$ cat config.mk
export PLATFORM = ihp-sg13g2
export DESIGN_NAME = uart_tx_arbiter
export DESIGN_NICKNAME = d
export VERILOG_FILES = /design/src/rtl/uart_tx_arbiter.sv
export SDC_FILE = /design/constraint.sdc
export NUM_CORES = 1
export LEC_CHECK = 0
export ABC_AREA = 0
export BUFFER_PORTS_ARGS = -buffer_cell sg13g2_buf_4
export CORE_ASPECT_RATIO = 1.25
export CORE_MARGIN = 22
export CORE_UTILIZATION = 25
export DETAILED_ROUTE_END_ITERATION = 6
export SETUP_SLACK_MARGIN = 0.15
export SYNTH_ARGS = -nofsm -noshare
export SYNTH_HDL_FRONTEND = slang
export SYNTH_SLANG_ARGS = --single-unit
export TNS_END_PERCENT = 50
$ cat constraint.sdc
create_clock -name clk_i -period 1.6 [get_ports clk_i]
set_input_delay 0.24 -clock clk_i [delete_from_list [all_inputs] [get_ports clk_i]]
set_output_delay 0.24 -clock clk_i [all_outputs]
set_load 0.01 [all_outputs]
$ cat src/rtl/uart_tx_arbiter.sv
// Round-robin arbiter feeding N_REQ byte streams into a uart_core over Avalon-MM (poll status, then write).
// Define UART_ARB_FIXED_PRIO_EN for fixed lowest-index-first priority instead of round-robin.
module uart_tx_arbiter #(
    parameter int unsigned N_REQ       = 4,
    parameter logic [3:0]  DATA_ADDR   = 4'h0,
    parameter logic [3:0]  STATUS_ADDR = 4'h1,
    parameter int unsigned READY_BIT   = 0
) (
    input  logic                 clk_i,
    input  logic                 arst_n_i,
    input  logic [N_REQ-1:0]     req_valid_i,
    input  logic [8*N_REQ-1:0]   req_data_i,
    input  logic [N_REQ-1:0]     req_last_i,
    output logic [N_REQ-1:0]     req_ready_o,
    output logic [N_REQ-1:0]     grant_o,
    output logic                 busy_o,
    output logic [3:0]           avmm_address_o,
    output logic                 avmm_read_o,
    output logic                 avmm_write_o,
    output logic [7:0]           avmm_writedata_o,
    input  logic [7:0]           avmm_readdata_i
);

    localparam int unsigned IDX_W = (N_REQ > 1) ? $clog2(N_REQ) : 1;

    typedef enum logic [1:0] {IDLE, POLL, CHECK, WRITE} state_t;

    state_t           state_q, state_d;
    logic [IDX_W-1:0] idx_q, sel_idx;
    logic             sel_found;
    logic [7:0]       data_q;
    logic             last_q, lock_q;
    logic             accept;
    logic             status_ready;

    // Mask form keeps every status bit in the expression.
    assign status_ready = |(avmm_readdata_i & (8'h01 << READY_BIT));

`ifdef UART_ARB_FIXED_PRIO_EN
    always_comb begin
        sel_found = 1'b0;
        sel_idx   = '0;
        for (int unsigned i = 0; i < N_REQ; i++) begin
            if (!sel_found && req_valid_i[IDX_W'(i)] && (!lock_q || idx_q == IDX_W'(i))) begin
                sel_found = 1'b1;
                sel_idx   = IDX_W'(i);
            end
        end
    end
`else
    logic [IDX_W-1:0] rr_start_q;
    int unsigned      k;

    always_comb begin
        sel_found = 1'b0;
        sel_idx   = '0;
        k         = 0;
        for (int unsigned i = 0; i < N_REQ; i++) begin
            k = 32'(rr_start_q) + i;
            if (k >= N_REQ) k = k - N_REQ;
            if (!sel_found && req_valid_i[IDX_W'(k)] && (!lock_q || idx_q == IDX_W'(k))) begin
                sel_found = 1'b1;
                sel_idx   = IDX_W'(k);
            end
        end
    end

    always_ff @(posedge clk_i or negedge arst_n_i) begin
        if (!arst_n_i) begin
            rr_start_q <= '0;
        end else if (accept) begin
            rr_start_q <= (32'(sel_idx) == N_REQ - 1) ? '0 : sel_idx + IDX_W'(1);
        end
    end
`endif

    assign accept = (state_q == IDLE) && sel_found;
    assign busy_o = (state_q != IDLE);

    always_comb begin
        req_ready_o = '0;
        if (arst_n_i && accept) req_ready_o[sel_idx] = 1'b1;
    end

    always_comb begin
        grant_o = '0;
        if (arst_n_i) begin
            if (state_q != IDLE || lock_q) grant_o[idx_q]   = 1'b1;
            else if (accept)               grant_o[sel_idx] = 1'b1;
        end
    end

    always_comb begin
        state_d          = state_q;
        avmm_address_o   = STATUS_ADDR;
        avmm_read_o      = 1'b0;
        avmm_write_o     = 1'b0;
        avmm_writedata_o = 8'h00;
        unique case (state_q)
            IDLE:  if (accept) state_d = POLL;
            POLL: begin
                avmm_read_o = 1'b1;
                state_d     = CHECK;
            end
            CHECK: state_d = status_ready ? WRITE : POLL;
            WRITE: begin
                avmm_write_o     = 1'b1;
                avmm_address_o   = DATA_ADDR;
                avmm_writedata_o = data_q;
                state_d          = IDLE;
            end
            default: state_d = IDLE;
        endcase
    end

    // Lock is held from acceptance and released only once a last byte has been written.
    always_ff @(posedge clk_i or negedge arst_n_i) begin
        if (!arst_n_i) begin
            state_q <= IDLE;
            idx_q   <= '0;
            data_q  <= '0;
            last_q  <= 1'b0;
            lock_q  <= 1'b0;
        end else begin
            state_q <= state_d;
            if (accept) begin
                idx_q  <= sel_idx;
                data_q <= req_data_i[{sel_idx, 3'b000} +: 8];
                last_q <= req_last_i[sel_idx];
                lock_q <= 1'b1;
            end else if (state_q == WRITE) begin
                lock_q <= !last_q;
            end
        end
    end

endmodule

Word-level counts from Yosys, hierarchy flattened
Cells that the tools add are included.
{"block": "op_classes", "addsub": 8, "magnitude_cmp": 12, "n_eq_ne": 9, "n_shift": 1, "muxes": 40, "reduce_logical": 24}
{"cell": "32-bit by 6-bit variable part select with 8-bit output", "n": 1}
{"cell": "2-bit two-way mux", "n": 11}
{"cell": "2-bit by 3-bit < comparator with 1-bit output (second input constant)", "n": 6}
{"cell": "1-bit two-way mux", "n": 16}
{"cell": "4-bit two-way mux", "n": 4}
{"cell": "1-bit logical AND", "n": 11}
{"cell": "1-bit binary-select mux with 2-bit select", "n": 5}
{"cell": "3-bit >= comparator (second input constant)", "n": 3}
{"cell": "2-bit == test", "n": 4}
{"cell": "8-bit two-way mux", "n": 1}
{"cell": "2-bit one-hot mux with 4 select lines", "n": 1}
{"cell": "2-bit by 1-bit subtractor with 2-bit output (second input constant)", "n": 4}
{"cell": "2-bit by 2-bit adder with 3-bit output (second input constant)", "n": 2}
{"cell": "2-bit == test (second input constant)", "n": 3}
{"cell": "1-bit zero test", "n": 5}
{"cell": "1-bit logical OR", "n": 5}
{"cell": "1-bit demux with 2-bit select", "n": 2}
{"cell": "2-bit by 1-bit >= comparator with 1-bit output (second input constant)", "n": 2}
{"cell": "2-bit nonzero test", "n": 2}
{"cell": "2-bit by 1-bit adder with 3-bit output (second input constant)", "n": 1}
{"cell": "2-bit by 3-bit >= comparator with 1-bit output (second input constant)", "n": 1}
{"cell": "2-bit by 1-bit adder with 2-bit output (second input constant)", "n": 1}
{"cell": "2-bit by 1-bit == test with 1-bit output (second input constant)", "n": 1}
{"cell": "2-bit zero test", "n": 1}
{"cell": "2-bit != test (second input constant)", "n": 1}
{"block": "totals", "regBits": 16, "input_bits": 50, "out_inout_bits": 23, "word_cells": 100}

Depth between registers and ports, before layout
Gate-level depths: netlist of run 1.
{"block": "logic_depth", "ltp_word": 25, "depth_mapped": 11, "ltp_nobuf": 8}

Least setup slack after synthesis of run 1
OpenSTA, ideal clock, no wires.
{"block": "synth_path", "path_kind": "flip-flop to output port", "startpoint": "register rr_start_q[0]", "endpoint": "output req_ready_o[2]", "arrival_time_ps": 1429, "setup_slack_ps": -69, "stages_incl_launch_ff": 10, "path_buffers": 2, "cell_sequence": "dfrbpq_1 mux2_1 a221oi_1 and3_1 a21o_1 a21o_1 buf_4 buf_4 nand2_1 nor3_1"}
{"block": "synth_via", "elab_chain_cells": 23}
{"element": "start: declaration", "line": "51", "source": "logic [IDX_W-1:0] rr_start_q;"}
{"element": "start signal: assignment", "line": "72", "source": "rr_start_q <= (32'(sel_idx) == N_REQ - 1) ? '0 : sel_idx + IDX_W'(1);"}
{"element": "parallel branches: the longest is 22 deep, another holds 2-bit by 1-bit adder with 3-bit output"}
{"element": "4-bit two-way mux *", "line": "82", "source": "if (arst_n_i && accept) req_ready_o[sel_idx] = 1'b1;"}
{"element": "end: declaration", "line": "14", "source": "output logic [N_REQ-1:0] req_ready_o,"}
Every way passes the cells marked *. The select of a mux whose other input is x is not followed.

Worst setup path in the final report of run 1
{"block": "layout_path", "startpoint": "register rr_start_q[0]", "endpoint": "output grant_o[2]"}
{"block": "layout_via", "elab_chain_cells": 25}
{"element": "parallel branches: the longest is 22 deep, another holds 2-bit by 1-bit adder with 3-bit output"}
{"element": "4-bit two-way mux *", "line": "89", "source": "else if (accept) grant_o[sel_idx] = 1'b1;"}
{"element": "4-bit two-way mux *", "line": "88", "source": "if (state_q != IDLE || lock_q) grant_o[idx_q] = 1'b1;"}
{"element": "4-bit two-way mux *", "line": "87", "source": "if (arst_n_i) begin"}
{"element": "end: declaration", "line": "15", "source": "output logic [N_REQ-1:0] grant_o,"}
Marked as above.

==> Implementation_results.wiki, run 1 <==
{| class="wikitable"
! Metric !! Value
|-
| Status || complete, but fails checks
|-
| Failing checks || setup timing
|-
| Die W || 138 um
|-
| Required time of the critical path || 1.36 ns
|-
| Detailed-route via count || 1951
|-
| Detailed-routed wire length on Metal4 || 199 um
|-
| Max Clock Freq || 516 MHz
|-
| Die Y || 162 um
|-
| Routed length on Metal3 || 3590 um
|-
| Number of buffers on the longest clock path || 2
|-
| Clock Pin Slew Worst Setup and Hold Paths || 0.04 ns
|-
| Share of Yosys cell area claimed by the top area cell type || 28.2%
|-
| Category of the worst setup path launch point || flip-flop
|-
| Antenna violations before repair || 0
|-
| Yosys warning count || 1
|-
| Number of nets with antenna violations after detailed routing || 0
|-
| Average cell area after synthesis || 13.2 sq um
|-
| Wire length of the first global-routing pass || 13300 um
|-
| Fill cell instance count of the final layout || 694
|-
| Metal3 Track Usage GR || 7.79%
|-
| Share of post-route cells with drive strength above 1 || 35.3%
|-
| Relative contribution of combinational cells to total power || 73.7%
|-
| Final Core Density || 42.3%
|-
| Time the worst path needs with I/O delays and setup || 1.94 ns
|-
| Largest cells by area after synthesis || dfrbpq_1 (28%), mux2_1 (9.8%), nand3_1 (8.2%)
|-
| Power share of the sequential group || 20.9%
|-
| Final routed DRC violation total || 0
|-
| Crit. Startpoint || rr_start_q[0]$_DFFE_PN0P_
|-
| Final Cycle Share || 121%
|-
| Floorplan die area || 22400 sq um
|-
| Largest net degree at the start of global routing || 9
|-
| WL Metal2 || 4780 um
|-
| DRC marker count from the first detailed-route iteration || 114
|-
| Routed wire length || 8570 um
|-
| Path category of the worst min-delay check || input pin to flip-flop
|-
| Diode count || 0
|-
| Arrival time at the worst endpoint || 1.70 ns
|-
| Number of global-route vias before repair || 2014
|-
| Power per cell area || 920 nW/um^2
|-
| Core outline area || 11000 sq um
|-
| RSZ-0062 raised after global routing || true
|-
| Number of max-capacitance violations reported || 0
|-
| Net Sw Frac || 35.1%
|-
| Total count of max-transition violations in the final report || 0
|-
| I/O pin count || 73
|-
| Distinct cell type count of the synthesized netlist || 30
|-
| Number of port buffers || 62
|-
| Category of the most critical setup path || flip-flop to output pin
|-
| Vias per cell || 5.61
|-
| Wirelength per Cell || 24.6 um
|-
| Worst IR drop on VDD || 12.7 mV
|-
| Most crowded layer after global routing || Metal2
|-
| Critical path capture point type || output pin
|-
| Origin of the worst min-delay path || avmm_readdata_i[0]
|-
| Initial cell density of the core || 25.2%
|-
| Worst-margin pin slew || 0.234 ns
|-
| Fin nets || 397
|-
| Launch point of the worst reg-to-reg path || rr_start_q[0]$_DFFE_PN0P_
|-
| Hold violation count in the final report || 0
|-
| Finished Cell Area || 4660 sq um
|-
| Number of sinks handled by clock tree synthesis || 16
|-
| CTS tree || done
|-
| Portion of the post-synthesis area used by sequential elements || 28.2%
|-
| Clock tree skew after final layout || 0.00547 ns
|-
| Critical Path Fanout Max || 5
|-
| Number of max-fanout violations in the final report || 0
|-
| Clock network fraction of design power || 5.4%
|-
| Placed cell areas || 4170 sq um
|-
| Yosys reg bits || 16
|-
| Clock latency reported for the late side of the worst-skew pair || 0.18 ns
|-
| GR Metal4 Demand/Resource || 0.0844%
|-
| Static leakage || 437 nW
|-
| Final setup slack of the worst path || -0.337 ns
|-
| Gr ovfl total || 0
|-
| TritonCTS Buffers || 5
|-
| Final weighted congestion of routability-driven global placement || 0.561
|-
| Row Count || 31
|-
| Estimated wirelength of the detail-placed design || 6920 um
|-
| DR pass1 iterations || 4
|-
| Metal2 layer usage reported by global route || 13.9%
|-
| Gate count after technology mapping || 211
|-
| Cell at the root of the clock tree || buf_4
|-
| Final count of negative-setup-slack endpoints || 22
|-
| Cell-internal power || 2.78 mW
|-
| # Taps || 0
|-
| Max-slew headroom at the worst pin || 90.7%
|-
| Total routing resource utilization after global routing || 5.25%
|-
| Cell area after technology mapping || 2780 sq um
|-
| Library cell with the largest summed area after synthesis || dfrbpq_1
|-
| H-tree depth || 2
|-
| Signed area change from the synthesized netlist to the final layout || 67.5%
|-
| Switching power of the nets || 1.50 mW
|}
==> what timing repair did <==
item,CTS,global route
setup buffers,9,4
endpoints found under the setup margin,22,23
hold buffers,0,0
pin swaps,15,17
gates cloned,0,0
gates resized for setup,27,15
==> routing by layer <==
metal / vias up / share of wire [%]
Metal2: 887 / 56
Metal4: 0 / 2.3
Metal5: - / 0
Metal1: 1023 / -
Metal3: 41 / 42
==> critical path, stage by stage, from the launching register on <==
cell	delay, ns
dfrbpq_2	0.20
mux2_1	0.17
a221oi_1	0.22
and3_1	0.19
a21oi_1	0.08
a221oi_1	0.18
buf_2	0.15
nor2_2	0.06
a22oi_1	0.12
nor2_2	0.05
buf_4	0.08
==> cell usage after synthesis <==
| library cell | n |
|---|---|
| buf_8 | 3 |
| buf_2 | 6 |
| or3_1 | 1 |
| a22oi_1 | 16 |
| and4_1 | 2 |
| xor2_1 | 2 |
| nand3b_1 | 1 |
| nand2_1 | 12 |
| or2_1 | 2 |
| xnor2_1 | 2 |
| a21oi_2 | 1 |
| and3_1 | 3 |
| a21oi_1 | 17 |
| tielo | 1 |
| inv_1 | 9 |
| nand4_1 | 2 |
| dfrbpq_1 | 16 |
| nor2_1 | 13 |
| a21o_1 | 2 |
| nand3_1 | 25 |
| mux2_1 | 15 |
| nand2b_1 | 17 |
| a221oi_1 | 4 |
| buf_4 | 4 |
| nor2_2 | 1 |
| nor2b_1 | 6 |
| and2_1 | 13 |
| o21ai_1 | 6 |
| nor3_1 | 3 |
| buf_1 | 6 |
==> cells by family after synthesis <==
logic type                synth area share, %
xor gates and xnor gates                 2.09
AOI/OAI and AO/OA                        17.3
muxes                                    9.78
buffers and inverters                    9.91
other                                   0.261
and+or+nand+nor                          32.5
DFF                                      28.2
==> power groups by stage <==
stage / Sequential (mW) / Clock (mW) / Combinational (mW)
floorplan: 0.875 / 0 / 1.62
global placement: 0.902 / 0 / 2.42
detailed placement: 0.900 / 0 / 2.46
CTS: 0.897 / 0.238 / 2.97
global route: 0.910 / 0.259 / 3.39
finish: 0.897 / 0.232 / 3.16
==> cell usage in the layout (no fill, tap or decap), types with 5 or more instances in the layout <==
cell type / n
buf_8: 16
a21oi_1: 14
o21ai_1: 6
buf_2: 11
nor2_2: 9
dfrbpq_1: 15
nor2b_1: 5
nand3_1: 25
and2_1: 12
buf_4: 65
nand2_1: 6
buf_1: 59
nand2b_1: 16
a22oi_1: 16
inv_1: 7
nor2_1: 5
nand2_2: 6
mux2_1: 15
==> per-stage QoR <==
| stage | setup WS, ns | instances | total power [mW] | hold slack, ns | setup TNS (ns) |
|---|---|---|---|---|---|
| 2_1_floorplan | 0.00460 | 213 | 2.49 | 0.254 | 0 |
| 3_3_place_gp | -0.165 | 327 | 3.32 | 0.278 | -2.52 |
| 3_5_place_dp | -0.199 | 327 | 3.36 | 0.277 | -2.96 |
| 4_1_cts | -0.276 | 344 | 4.10 | 0.237 | -3.15 |
| 5_1_grt | -0.421 | 348 | 4.56 | 0.232 | -6.38 |
| 6_report | -0.337 | 348 | 4.29 | 0.237 | -4.31 |
==> sequential cells by signal, summed over array words and instances, names as in the netlist <==
register    cells
idx_q           2
state_q         2
last_q          1
data_q          8
lock_q          1
rr_start_q      2
==> final timing paths <==
path	slack, ns	depth (start not counted)	end
worst max-delay path	-0.34	10	grant_o[2]
worst min-delay path	0.24	3	state_q[1]$_DFFE_PN0P_
worst max register to register	-0.23	12	data_q[5]$_DFFE_PN0P_
worst min register to register	0.28	1	state_q[0]$_DFFE_PN0P_
max in group asynchronous	1.05	2	idx_q[1]$_DFFE_PN0P_
min in group asynchronous	0.52	2	idx_q[0]$_DFFE_PN0P_
==> layout make-up <==
cell class / count / area, sq um / share of cell area (%)
Multi-Input combinational cell: 166 / 1820 / 39.0
Sequential cell: 16 / 786 / 16.9
Tie cell: 3 / 21.8 / 0.467
Clock buffer: 8 / 94.3 / 2.02
Timing Repair Buffer: 146 / 1890 / 40.6
Inverter: 9 / 52.6 / 1.13
Power figures use the tool's default switching activity.
==> inputs of run 2 (changes only) <==
--- a/config.mk
+++ b/config.mk
@@ -11,6 +11,7 @@
 export CORE_MARGIN = 22
 export CORE_UTILIZATION = 25
 export DETAILED_ROUTE_END_ITERATION = 6
+export MAX_ROUTING_LAYER = Metal4
 export SETUP_SLACK_MARGIN = 0.15
 export SYNTH_ARGS = -nofsm -noshare
 export SYNTH_HDL_FRONTEND = slang
==> run 2 against run 1 <==
Against the previous run:
- the flow still finishes with violations (setup timing)
- via count decreased by 0.62%
- clock power barely moved
- sequential share of layout area unchanged
- sequential cell count is the same
- fmax is 2.1% lower
- combinational power is essentially flat
- first-iteration DRC count fell by 18%
- critical path type unchanged
- highest routed layer unchanged
==> Implementation_results.wiki, run 2 (synthesized netlist as in run 1, its figures left out) <==
{| class="wikitable"
! Metric !! Value
|-
| Time the worst path needs with I/O delays and setup || 1.98 ns (+0.0415 ns)
|-
| Clock tree skew after final layout || 0.00505 ns (-0.000419 ns)
|-
| Share of post-route cells with drive strength above 1 || 35.3% (unchanged)
|-
| Worst-margin pin slew || 0.233 ns (-0.00104 ns)
|-
| Max-slew headroom at the worst pin || 90.7% (about the same)
|-
| Commonest cells after routing, fill and taps aside || buf_4 (65), buf_1 (59), nand3_1 (25)
|-
| Estimated wirelength of the detail-placed design || 6920 um (unchanged)
|-
| Max Clock Freq || 505 MHz (-2.1%)
|-
| DRC marker count from the first detailed-route iteration || 93 (-18%)
|-
| CTS tree || done
|-
| Final routed DRC violation total || 0 (unchanged)
|-
| # Taps || 0 (unchanged)
|-
| Fin nets || 397 (unchanged)
|-
| RSZ-0062 raised after global routing || true
|-
| Die W || 138 um (unchanged)
|-
| Non-filler cells in the finished layout || 348 (unchanged)
|-
| Final count of negative-setup-slack endpoints || 22 (unchanged)
|-
| Most common cell after layout, fill and taps aside || buf_4
|-
| Detailed-routed wire length on Metal4 || 194 um (-2.5%)
|-
| Number of max-capacitance violations reported || 0 (unchanged)
|-
| Required time of the critical path || 1.36 ns (about the same)
|-
| Arrival time at the worst endpoint || 1.74 ns (+0.04 ns)
|-
| Final weighted congestion of routability-driven global placement || 0.701 (+25%)
|-
| Diode count || 0 (unchanged)
|-
| Critical Path Fanout Max || 5 (unchanged)
|-
| Failing checks || setup timing
|-
| I/O pin count || 73 (unchanged)
|-
| Finished Cell Area || 4660 sq um (unchanged)
|-
| # hold bufs at CTS || 0 (unchanged)
|-
| Number of global-route vias before repair || 2032 (+0.89%)
|-
| Cell count after placement || 327 (unchanged)
|-
| Category of the most critical setup path || flip-flop to output pin
|-
| Routed length on Metal3 || 3540 um (-1.3%)
|-
| Largest net degree at the start of global routing || 9 (unchanged)
|-
| Placed cell areas || 4170 sq um (unchanged)
|-
| WL Metal2 || 4860 um (+1.8%)
|-
| Critical path capture point type || output pin
|-
| Cell at the root of the clock tree || buf_4
|-
| Clock latency reported for the late side of the worst-skew pair || 0.18 ns (about the same)
|-
| Path category of the worst min-delay check || input pin to flip-flop
|-
| TritonCTS Buffers || 5 (unchanged)
|-
| Wire length of the first global-routing pass || 13300 um (+0.27%)
|-
| Routed wire length || 8600 um (+0.41%)
|-
| Power per cell area || 922 nW/um^2 (+0.22%)
|-
| Vias per cell || 5.57 (-0.62%)
|-
| Number of max-fanout violations in the final report || 0 (unchanged)
|-
| Final setup slack of the worst path || -0.378 ns (-0.0415 ns)
|-
| Number of sinks handled by clock tree synthesis || 16 (unchanged)
|-
| Detailed-route via count || 1939 (-0.62%)
|-
| Initial cell density of the core || 25.2% (unchanged)
|-
| Wirelength per Cell || 24.7 um (+0.41%)
|-
| Number of nets with antenna violations after detailed routing || 0 (unchanged)
|-
| Row Count || 31 (unchanged)
|-
| Status || complete, but fails checks
|-
| Signed area change from the synthesized netlist to the final layout || 67.5% (unchanged)
|-
| Number of buffers on the longest clock path || 2 (unchanged)
|-
| Final Core Density || 42.3% (unchanged)
|-
| Final Cycle Share || 124% (+2.6 points)
|-
| Worst IR drop on VDD || 12.7 mV (+0.42%)
|-
| Number of port buffers || 62 (unchanged)
|-
| Hold violation count in the final report || 0 (unchanged)
|-
| Total routing resource utilization after global routing || 7.32% (+2.1 points)
|-
| Static leakage || 436 nW (about the same)
|-
| Overall power after layout || 4.30 mW (+0.22%)
|-
| Floorplan die area || 22400 sq um (unchanged)
|-
| Die Y || 162 um (unchanged)
|-
| Total count of max-transition violations in the final report || 0 (unchanged)
|-
| Clock Pin Slew Worst Setup and Hold Paths || 0.04 ns (about the same)
|-
| Antenna violations before repair || 0 (unchanged)
|-
| Fill cell instance count of the final layout || 696 (+0.29%)
|-
| Largest register by flop count || data_q
|-
| Category of the worst setup path launch point || flip-flop
|-
| Gr ovfl total || 0 (unchanged)
|-
| H-tree depth || 2 (unchanged)
|-
| DR pass1 iterations || 4 (unchanged)
|-
| Flip-flop count of the largest register, all copies and words added || 8 (unchanged)
|-
| Core outline area || 11000 sq um (unchanged)
|}
[run 2: area by class of cell]
| cell class | count | area, sq um | share of cell area [%] |
|---|---|---|---|
| multi-input combinational | 166 | 1820 | 39.0 |
| clock buffer | 8 | 94.3 | 2.02 |
| inverter | 9 | 52.6 | 1.13 |
| sequential | 16 | 786 | 16.9 |
| timing repair buffer | 146 | 1890 | 40.6 |
| tie | 3 | 21.8 | 0.467 |
[run 2: timing repair]
action                     4_1_cts  5_1_grt
pin swaps                       15       17
setup buffers                    9        4
setup endpoints to repair       22       23
gates resized for setup         27       15
gates cloned                     0        0
[run 2: routing by layer]
metal	up-vias	part of all wire, %	track usage (%)
Metal1	1023	-	-
Metal2	878	57	13.9
Metal3	38	41	7.82
Metal4	0	2.3	0.0844
Metal5	-	0	-
[run 2: report_power, final]
part           switching [mW]  internal [mW]
Clock                  0.0950          0.135
Combinational            1.34           1.83
Sequential             0.0804          0.816
Total                    1.51           2.78
[run 2: worst paths after layout]
path                                                 from                endpoint  slack, ns  cells past startpoint
worst max register to register  rr_start_q[0]$_DFFE_PN0P_   data_q[5]$_DFFE_PN0P_      -0.28                     12
worst min-delay path                   avmm_readdata_i[0]  state_q[1]$_DFFE_PN0P_       0.24                      3
max in group asynchronous                        arst_n_i    idx_q[1]$_DFFE_PN0P_       1.05                      2
worst min register to register     state_q[0]$_DFFE_PN0P_  state_q[0]$_DFFE_PN0P_       0.28                      1
min in group asynchronous                        arst_n_i    idx_q[0]$_DFFE_PN0P_       0.52                      2
worst max-delay path            rr_start_q[0]$_DFFE_PN0P_              grant_o[2]      -0.38                     10
[run 2: worst max-delay path: stages (launching register included)]
cell	delay [ns]
dfrbpq_2	0.20
mux2_1	0.17
a221oi_1	0.22
and3_1	0.19
a21oi_1	0.09
a221oi_1	0.22
buf_2	0.16
nor2_2	0.06
a22oi_1	0.12
nor2_2	0.05
buf_4	0.08
[run 2: stage by stage]
stage	hold slack (ns)	setup WS, ns	TNS (ns)
after floorplan	0.254	0.00460	0
after global placement	0.278	-0.165	-2.52
after detailed placement	0.277	-0.199	-2.96
after CTS	0.237	-0.276	-3.15
after global routing	0.232	-0.459	-6.95
final	0.238	-0.378	-5.06
==> inputs of run 3 (changes only) <==
--- a/config.mk
+++ b/config.mk
@@ -7,11 +7,13 @@
 export LEC_CHECK = 0
 export ABC_AREA = 0
 export BUFFER_PORTS_ARGS = -buffer_cell sg13g2_buf_4
+export CAP_MARGIN = 30
 export CORE_ASPECT_RATIO = 1.25
 export CORE_MARGIN = 22
 export CORE_UTILIZATION = 25
 export DETAILED_ROUTE_END_ITERATION = 6
 export MAX_ROUTING_LAYER = Metal4
+export REMOVE_ABC_BUFFERS = 1
 export SETUP_SLACK_MARGIN = 0.15
 export SYNTH_ARGS = -nofsm -noshare
 export SYNTH_HDL_FRONTEND = slang
==> run 3 against run 2 <==
Against the previous run:
- the flow still finishes with violations (setup timing)
- clock power fell by 13%
- setup slack improved by 0.091 ns
- via count fell by 5.0%
- sequential share of layout area rose by 1.8 points
- combinational power fell by 23%
- cell count fell by 4.3%
- utilization fell by 4.0 points
- power fell by 18%
- final area fell by 9.5%
- clock-buffer cell count fell by 3
- critical path type unchanged
- highest routed layer unchanged
==> Implementation_results.wiki, run 3 (synthesized netlist as in run 1, its figures left out) <==
{| class="wikitable"
! Metric !! Value
|-
| Die W || 138 um (unchanged)
|-
| Most common cell after layout, fill and taps aside || buf_4
|-
| Crit path buf inv count || 2 (unchanged)
|-
| Final Core Density || 38.3% (-4.0 points)
|-
| Non-filler cells in the finished layout || 333 (-4.3%)
|-
| Share of post-route cells with drive strength above 1 || 29.4% (-5.9 points)
|-
| I/O pin count || 73 (unchanged)
|-
| Die Y || 162 um (unchanged)
|-
| Gr ovfl total || 0 (unchanged)
|-
| # Taps || 0 (unchanged)
|-
| Highest metal used || Metal4
|-
| Cell count after placement || 315 (-3.7%)
|-
| Library cell contributing the largest single delay on the critical path || a221oi_1
|-
| Final count of negative-setup-slack endpoints || 19 (-14%)
|-
| Setup WS pre-CTS || -0.201 ns (-0.00150 ns)
|-
| Antenna violations before repair || 0 (unchanged)
|-
| Vias per cell || 5.53 (-0.72%)
|-
| H-tree depth || 2 (unchanged)
|-
| Largest register by flop count || data_q
|-
| Routed length on Metal3 || 3530 um (-0.20%)
|-
| Wirelength per Cell || 24.3 um (-1.6%)
|-
| Number of sinks handled by clock tree synthesis || 16 (unchanged)
|-
| Detailed-routed wire length on Metal4 || 254 um (+31%)
|-
| DRC marker count from the first detailed-route iteration || 90 (-3.2%)
|-
| Final Cycle Share || 118% (-5.7 points)
|-
| Ordered cell list for the critical path || mux2_1, a221oi_1, and3_1, a21oi_1, a221oi_1, buf_2, nor2_2, a22oi_1, nor2_1, buf_4
|-
| Worst IR drop on VDD || 9.04 mV (-29%)
|-
| Routed wire length || 8100 um (-5.9%)
|-
| Static leakage || 452 nW (+3.7%)
|-
| Origin of the worst min-delay path || avmm_readdata_i[0]
|-
| Worst-margin pin slew || 0.223 ns (-0.0106 ns)
|-
| Row Count || 31 (unchanged)
|-
| Initial cell density of the core || 25.2% (unchanged)
|-
| # hold bufs at CTS || 0 (unchanged)
|-
| Number of port buffers || 62 (unchanged)
|-
| WL Metal2 || 4310 um (-11%)
|-
| DR pass1 iterations || 4 (unchanged)
|-
| Terminus of the critical flop-to-flop path || data_q[0]$_DFFE_PN0P_
|-
| Worst-case reg-to-reg path depth || 11 (-1)
|-
| Max Clock Freq || 530 MHz (+4.8%)
|-
| Max-slew headroom at the worst pin || 91.1% (+0.42 points)
|-
| Cell at the root of the clock tree || buf_4
|-
| Worst setup path endpoint || grant_o[0]
|-
| Clock tree skew after final layout || 0.00289 ns (-0.00216 ns)
|-
| Number of buffers on the longest clock path || 2 (unchanged)
|-
| Failing checks || setup timing
|-
| Number of global-route vias before repair || 1967 (-3.2%)
|-
| Category of the most critical setup path || flip-flop to output pin
|-
| Flip-flop count of the largest register, all copies and words added || 8 (unchanged)
|-
| Estimated wirelength of the detail-placed design || 6850 um (-1.0%)
|-
| Final setup slack of the worst path || -0.287 ns (+0.0914 ns)
|-
| Commonest cells after routing, fill and taps aside || buf_4 (70), buf_1 (53), nand3_1 (25), a21oi_1 (17), a22oi_1 (16)
|-
| Overall power after layout || 3.54 mW (-18%)
|-
| Power per cell area || 839 nW/um^2 (-9.1%)
|-
| Critical path's largest stage delay || 0.22 ns (about the same)
|-
| RSZ-0062 raised after global routing || true
|-
| Kind of cell adding the most delay to the critical path || compound AO/OA/AOI/OAI gates
|-
| Core outline area || 11000 sq um (unchanged)
|-
| Crit. Startpoint || rr_start_q[0]$_DFFE_PN0P_
|-
| Arrival time at the worst endpoint || 1.65 ns (-0.09 ns)
|-
| Floorplan die area || 22400 sq um (unchanged)
|-
| Final routed DRC violation total || 0 (unchanged)
|-
| Critical Path Fanout Max || 5 (unchanged)
|-
| Number of max-fanout violations in the final report || 0 (unchanged)
|-
| Clock Pin Slew Worst Setup and Hold Paths || 0.03 ns (about the same)
|-
| Critical path capture point type || output pin
|-
| Wire length of the first global-routing pass || 12600 um (-5.4%)
|-
| Status || complete, but fails checks
|-
| Number of max-capacitance violations reported || 0 (unchanged)
|-
| Clock latency reported for the late side of the worst-skew pair || 0.18 ns (about the same)
|-
| Detailed-route via count || 1842 (-5.0%)
|-
| Time the worst path needs with I/O delays and setup || 1.89 ns (-0.0914 ns)
|-
| Total routing resource utilization after global routing || 6.95% (-0.37 points)
|-
| Fin nets || 385 (-3.0%)
|-
| Worst setup slack for register-to-register paths || -0.17 ns (+0.11 ns)
|-
| Worst Hold Margin || 0.251 ns (+0.0131 ns)
|-
| Hold violation count in the final report || 0 (unchanged)
|-
| TritonCTS Buffers || 5 (unchanged)
|-
| Path category of the worst min-delay check || input pin to flip-flop
|-
| Category of the worst setup path launch point || flip-flop
|-
| Most used cell along the critical path || a221oi_1
|-
| Signed area change from the synthesized netlist to the final layout || 51.6%
|-
| Total count of max-transition violations in the final report || 0 (unchanged)
|-
| Final weighted congestion of routability-driven global placement || 0.709 (+1.1%)
|-
| Number of nets with antenna violations after detailed routing || 0 (unchanged)
|-
| Largest net degree at the start of global routing || 9 (unchanged)
|-
| CTS tree || done
|-
| Required time of the critical path || 1.36 ns (about the same)
|-
| Diode count || 0 (unchanged)
|-
| Launch point of the worst reg-to-reg path || rr_start_q[0]$_DFFE_PN0P_
|-
| Number of stages on the worst setup path || 10 (unchanged)
|}
run 3: cell types whose count changed in the layout (fill, tap and decap cells not counted), sizes merged:
| cell | delta |
|---|---|
| buf | -15 |
run 3: metrics by stage:
stage	setup TNS [ns]	area, sq um
after floorplan	-15.12	2570
after global placement	-2.35	3930
final	-3.48	4220
after detailed placement	-2.99	3930
after global routing	-5.62	4220
after CTS	-3.16	4190
run 3: worst min-delay path, cell delays in order:
cell and delay [ns]:
buf_4 0.06, nand3b_1 0.04, nand2b_1 0.05
run 3: where the power goes:
group / total, mW / switching, mW / internal (mW)
registers: 0.906 / 0.0877 / 0.818
logic: 2.43 / 1.15 / 1.28
clock network: 0.200 / 0.0857 / 0.114
run 3: what timing repair did:
action,4_1_cts,5_1_grt
setup buffers,12,1
endpoints found under the hold margin,0,0
cloned,0,0
pin swaps,14,2
setup endpoints to repair,22,22
gates resized for setup,18,6
run 3: worst min path at each step:
stage                                     end  cells past startpoint
detailed placement     state_q[0]$_DFFE_PN0P_                      1
CTS                    state_q[1]$_DFFE_PN0P_                      3
floorplan              state_q[0]$_DFFE_PN0P_                      1
finish                 state_q[1]$_DFFE_PN0P_                      3
global route        rr_start_q[0]$_DFFE_PN0P_                      1
global placement       state_q[0]$_DFFE_PN0P_                      1
run 3: cell type report:
| class | instances | area (sq um) |
|---|---|---|
| fillers | 733 | 6810 |
| multi-input cells | 166 | 1750 |
| repair buffers | 134 | 1530 |
| flip-flops and latches | 16 | 787 |
| clock buffers | 5 | 72.6 |
| inverters | 9 | 50.8 |
| tie cells | 3 | 21.8 |
run 3: routing by layer:
metal   vias to the layer above  track usage [%]
Metal1                      996                -
Metal2                      805             12.9
Metal3                       41             7.65
Metal4                        0            0.106
Metal5                        -                -
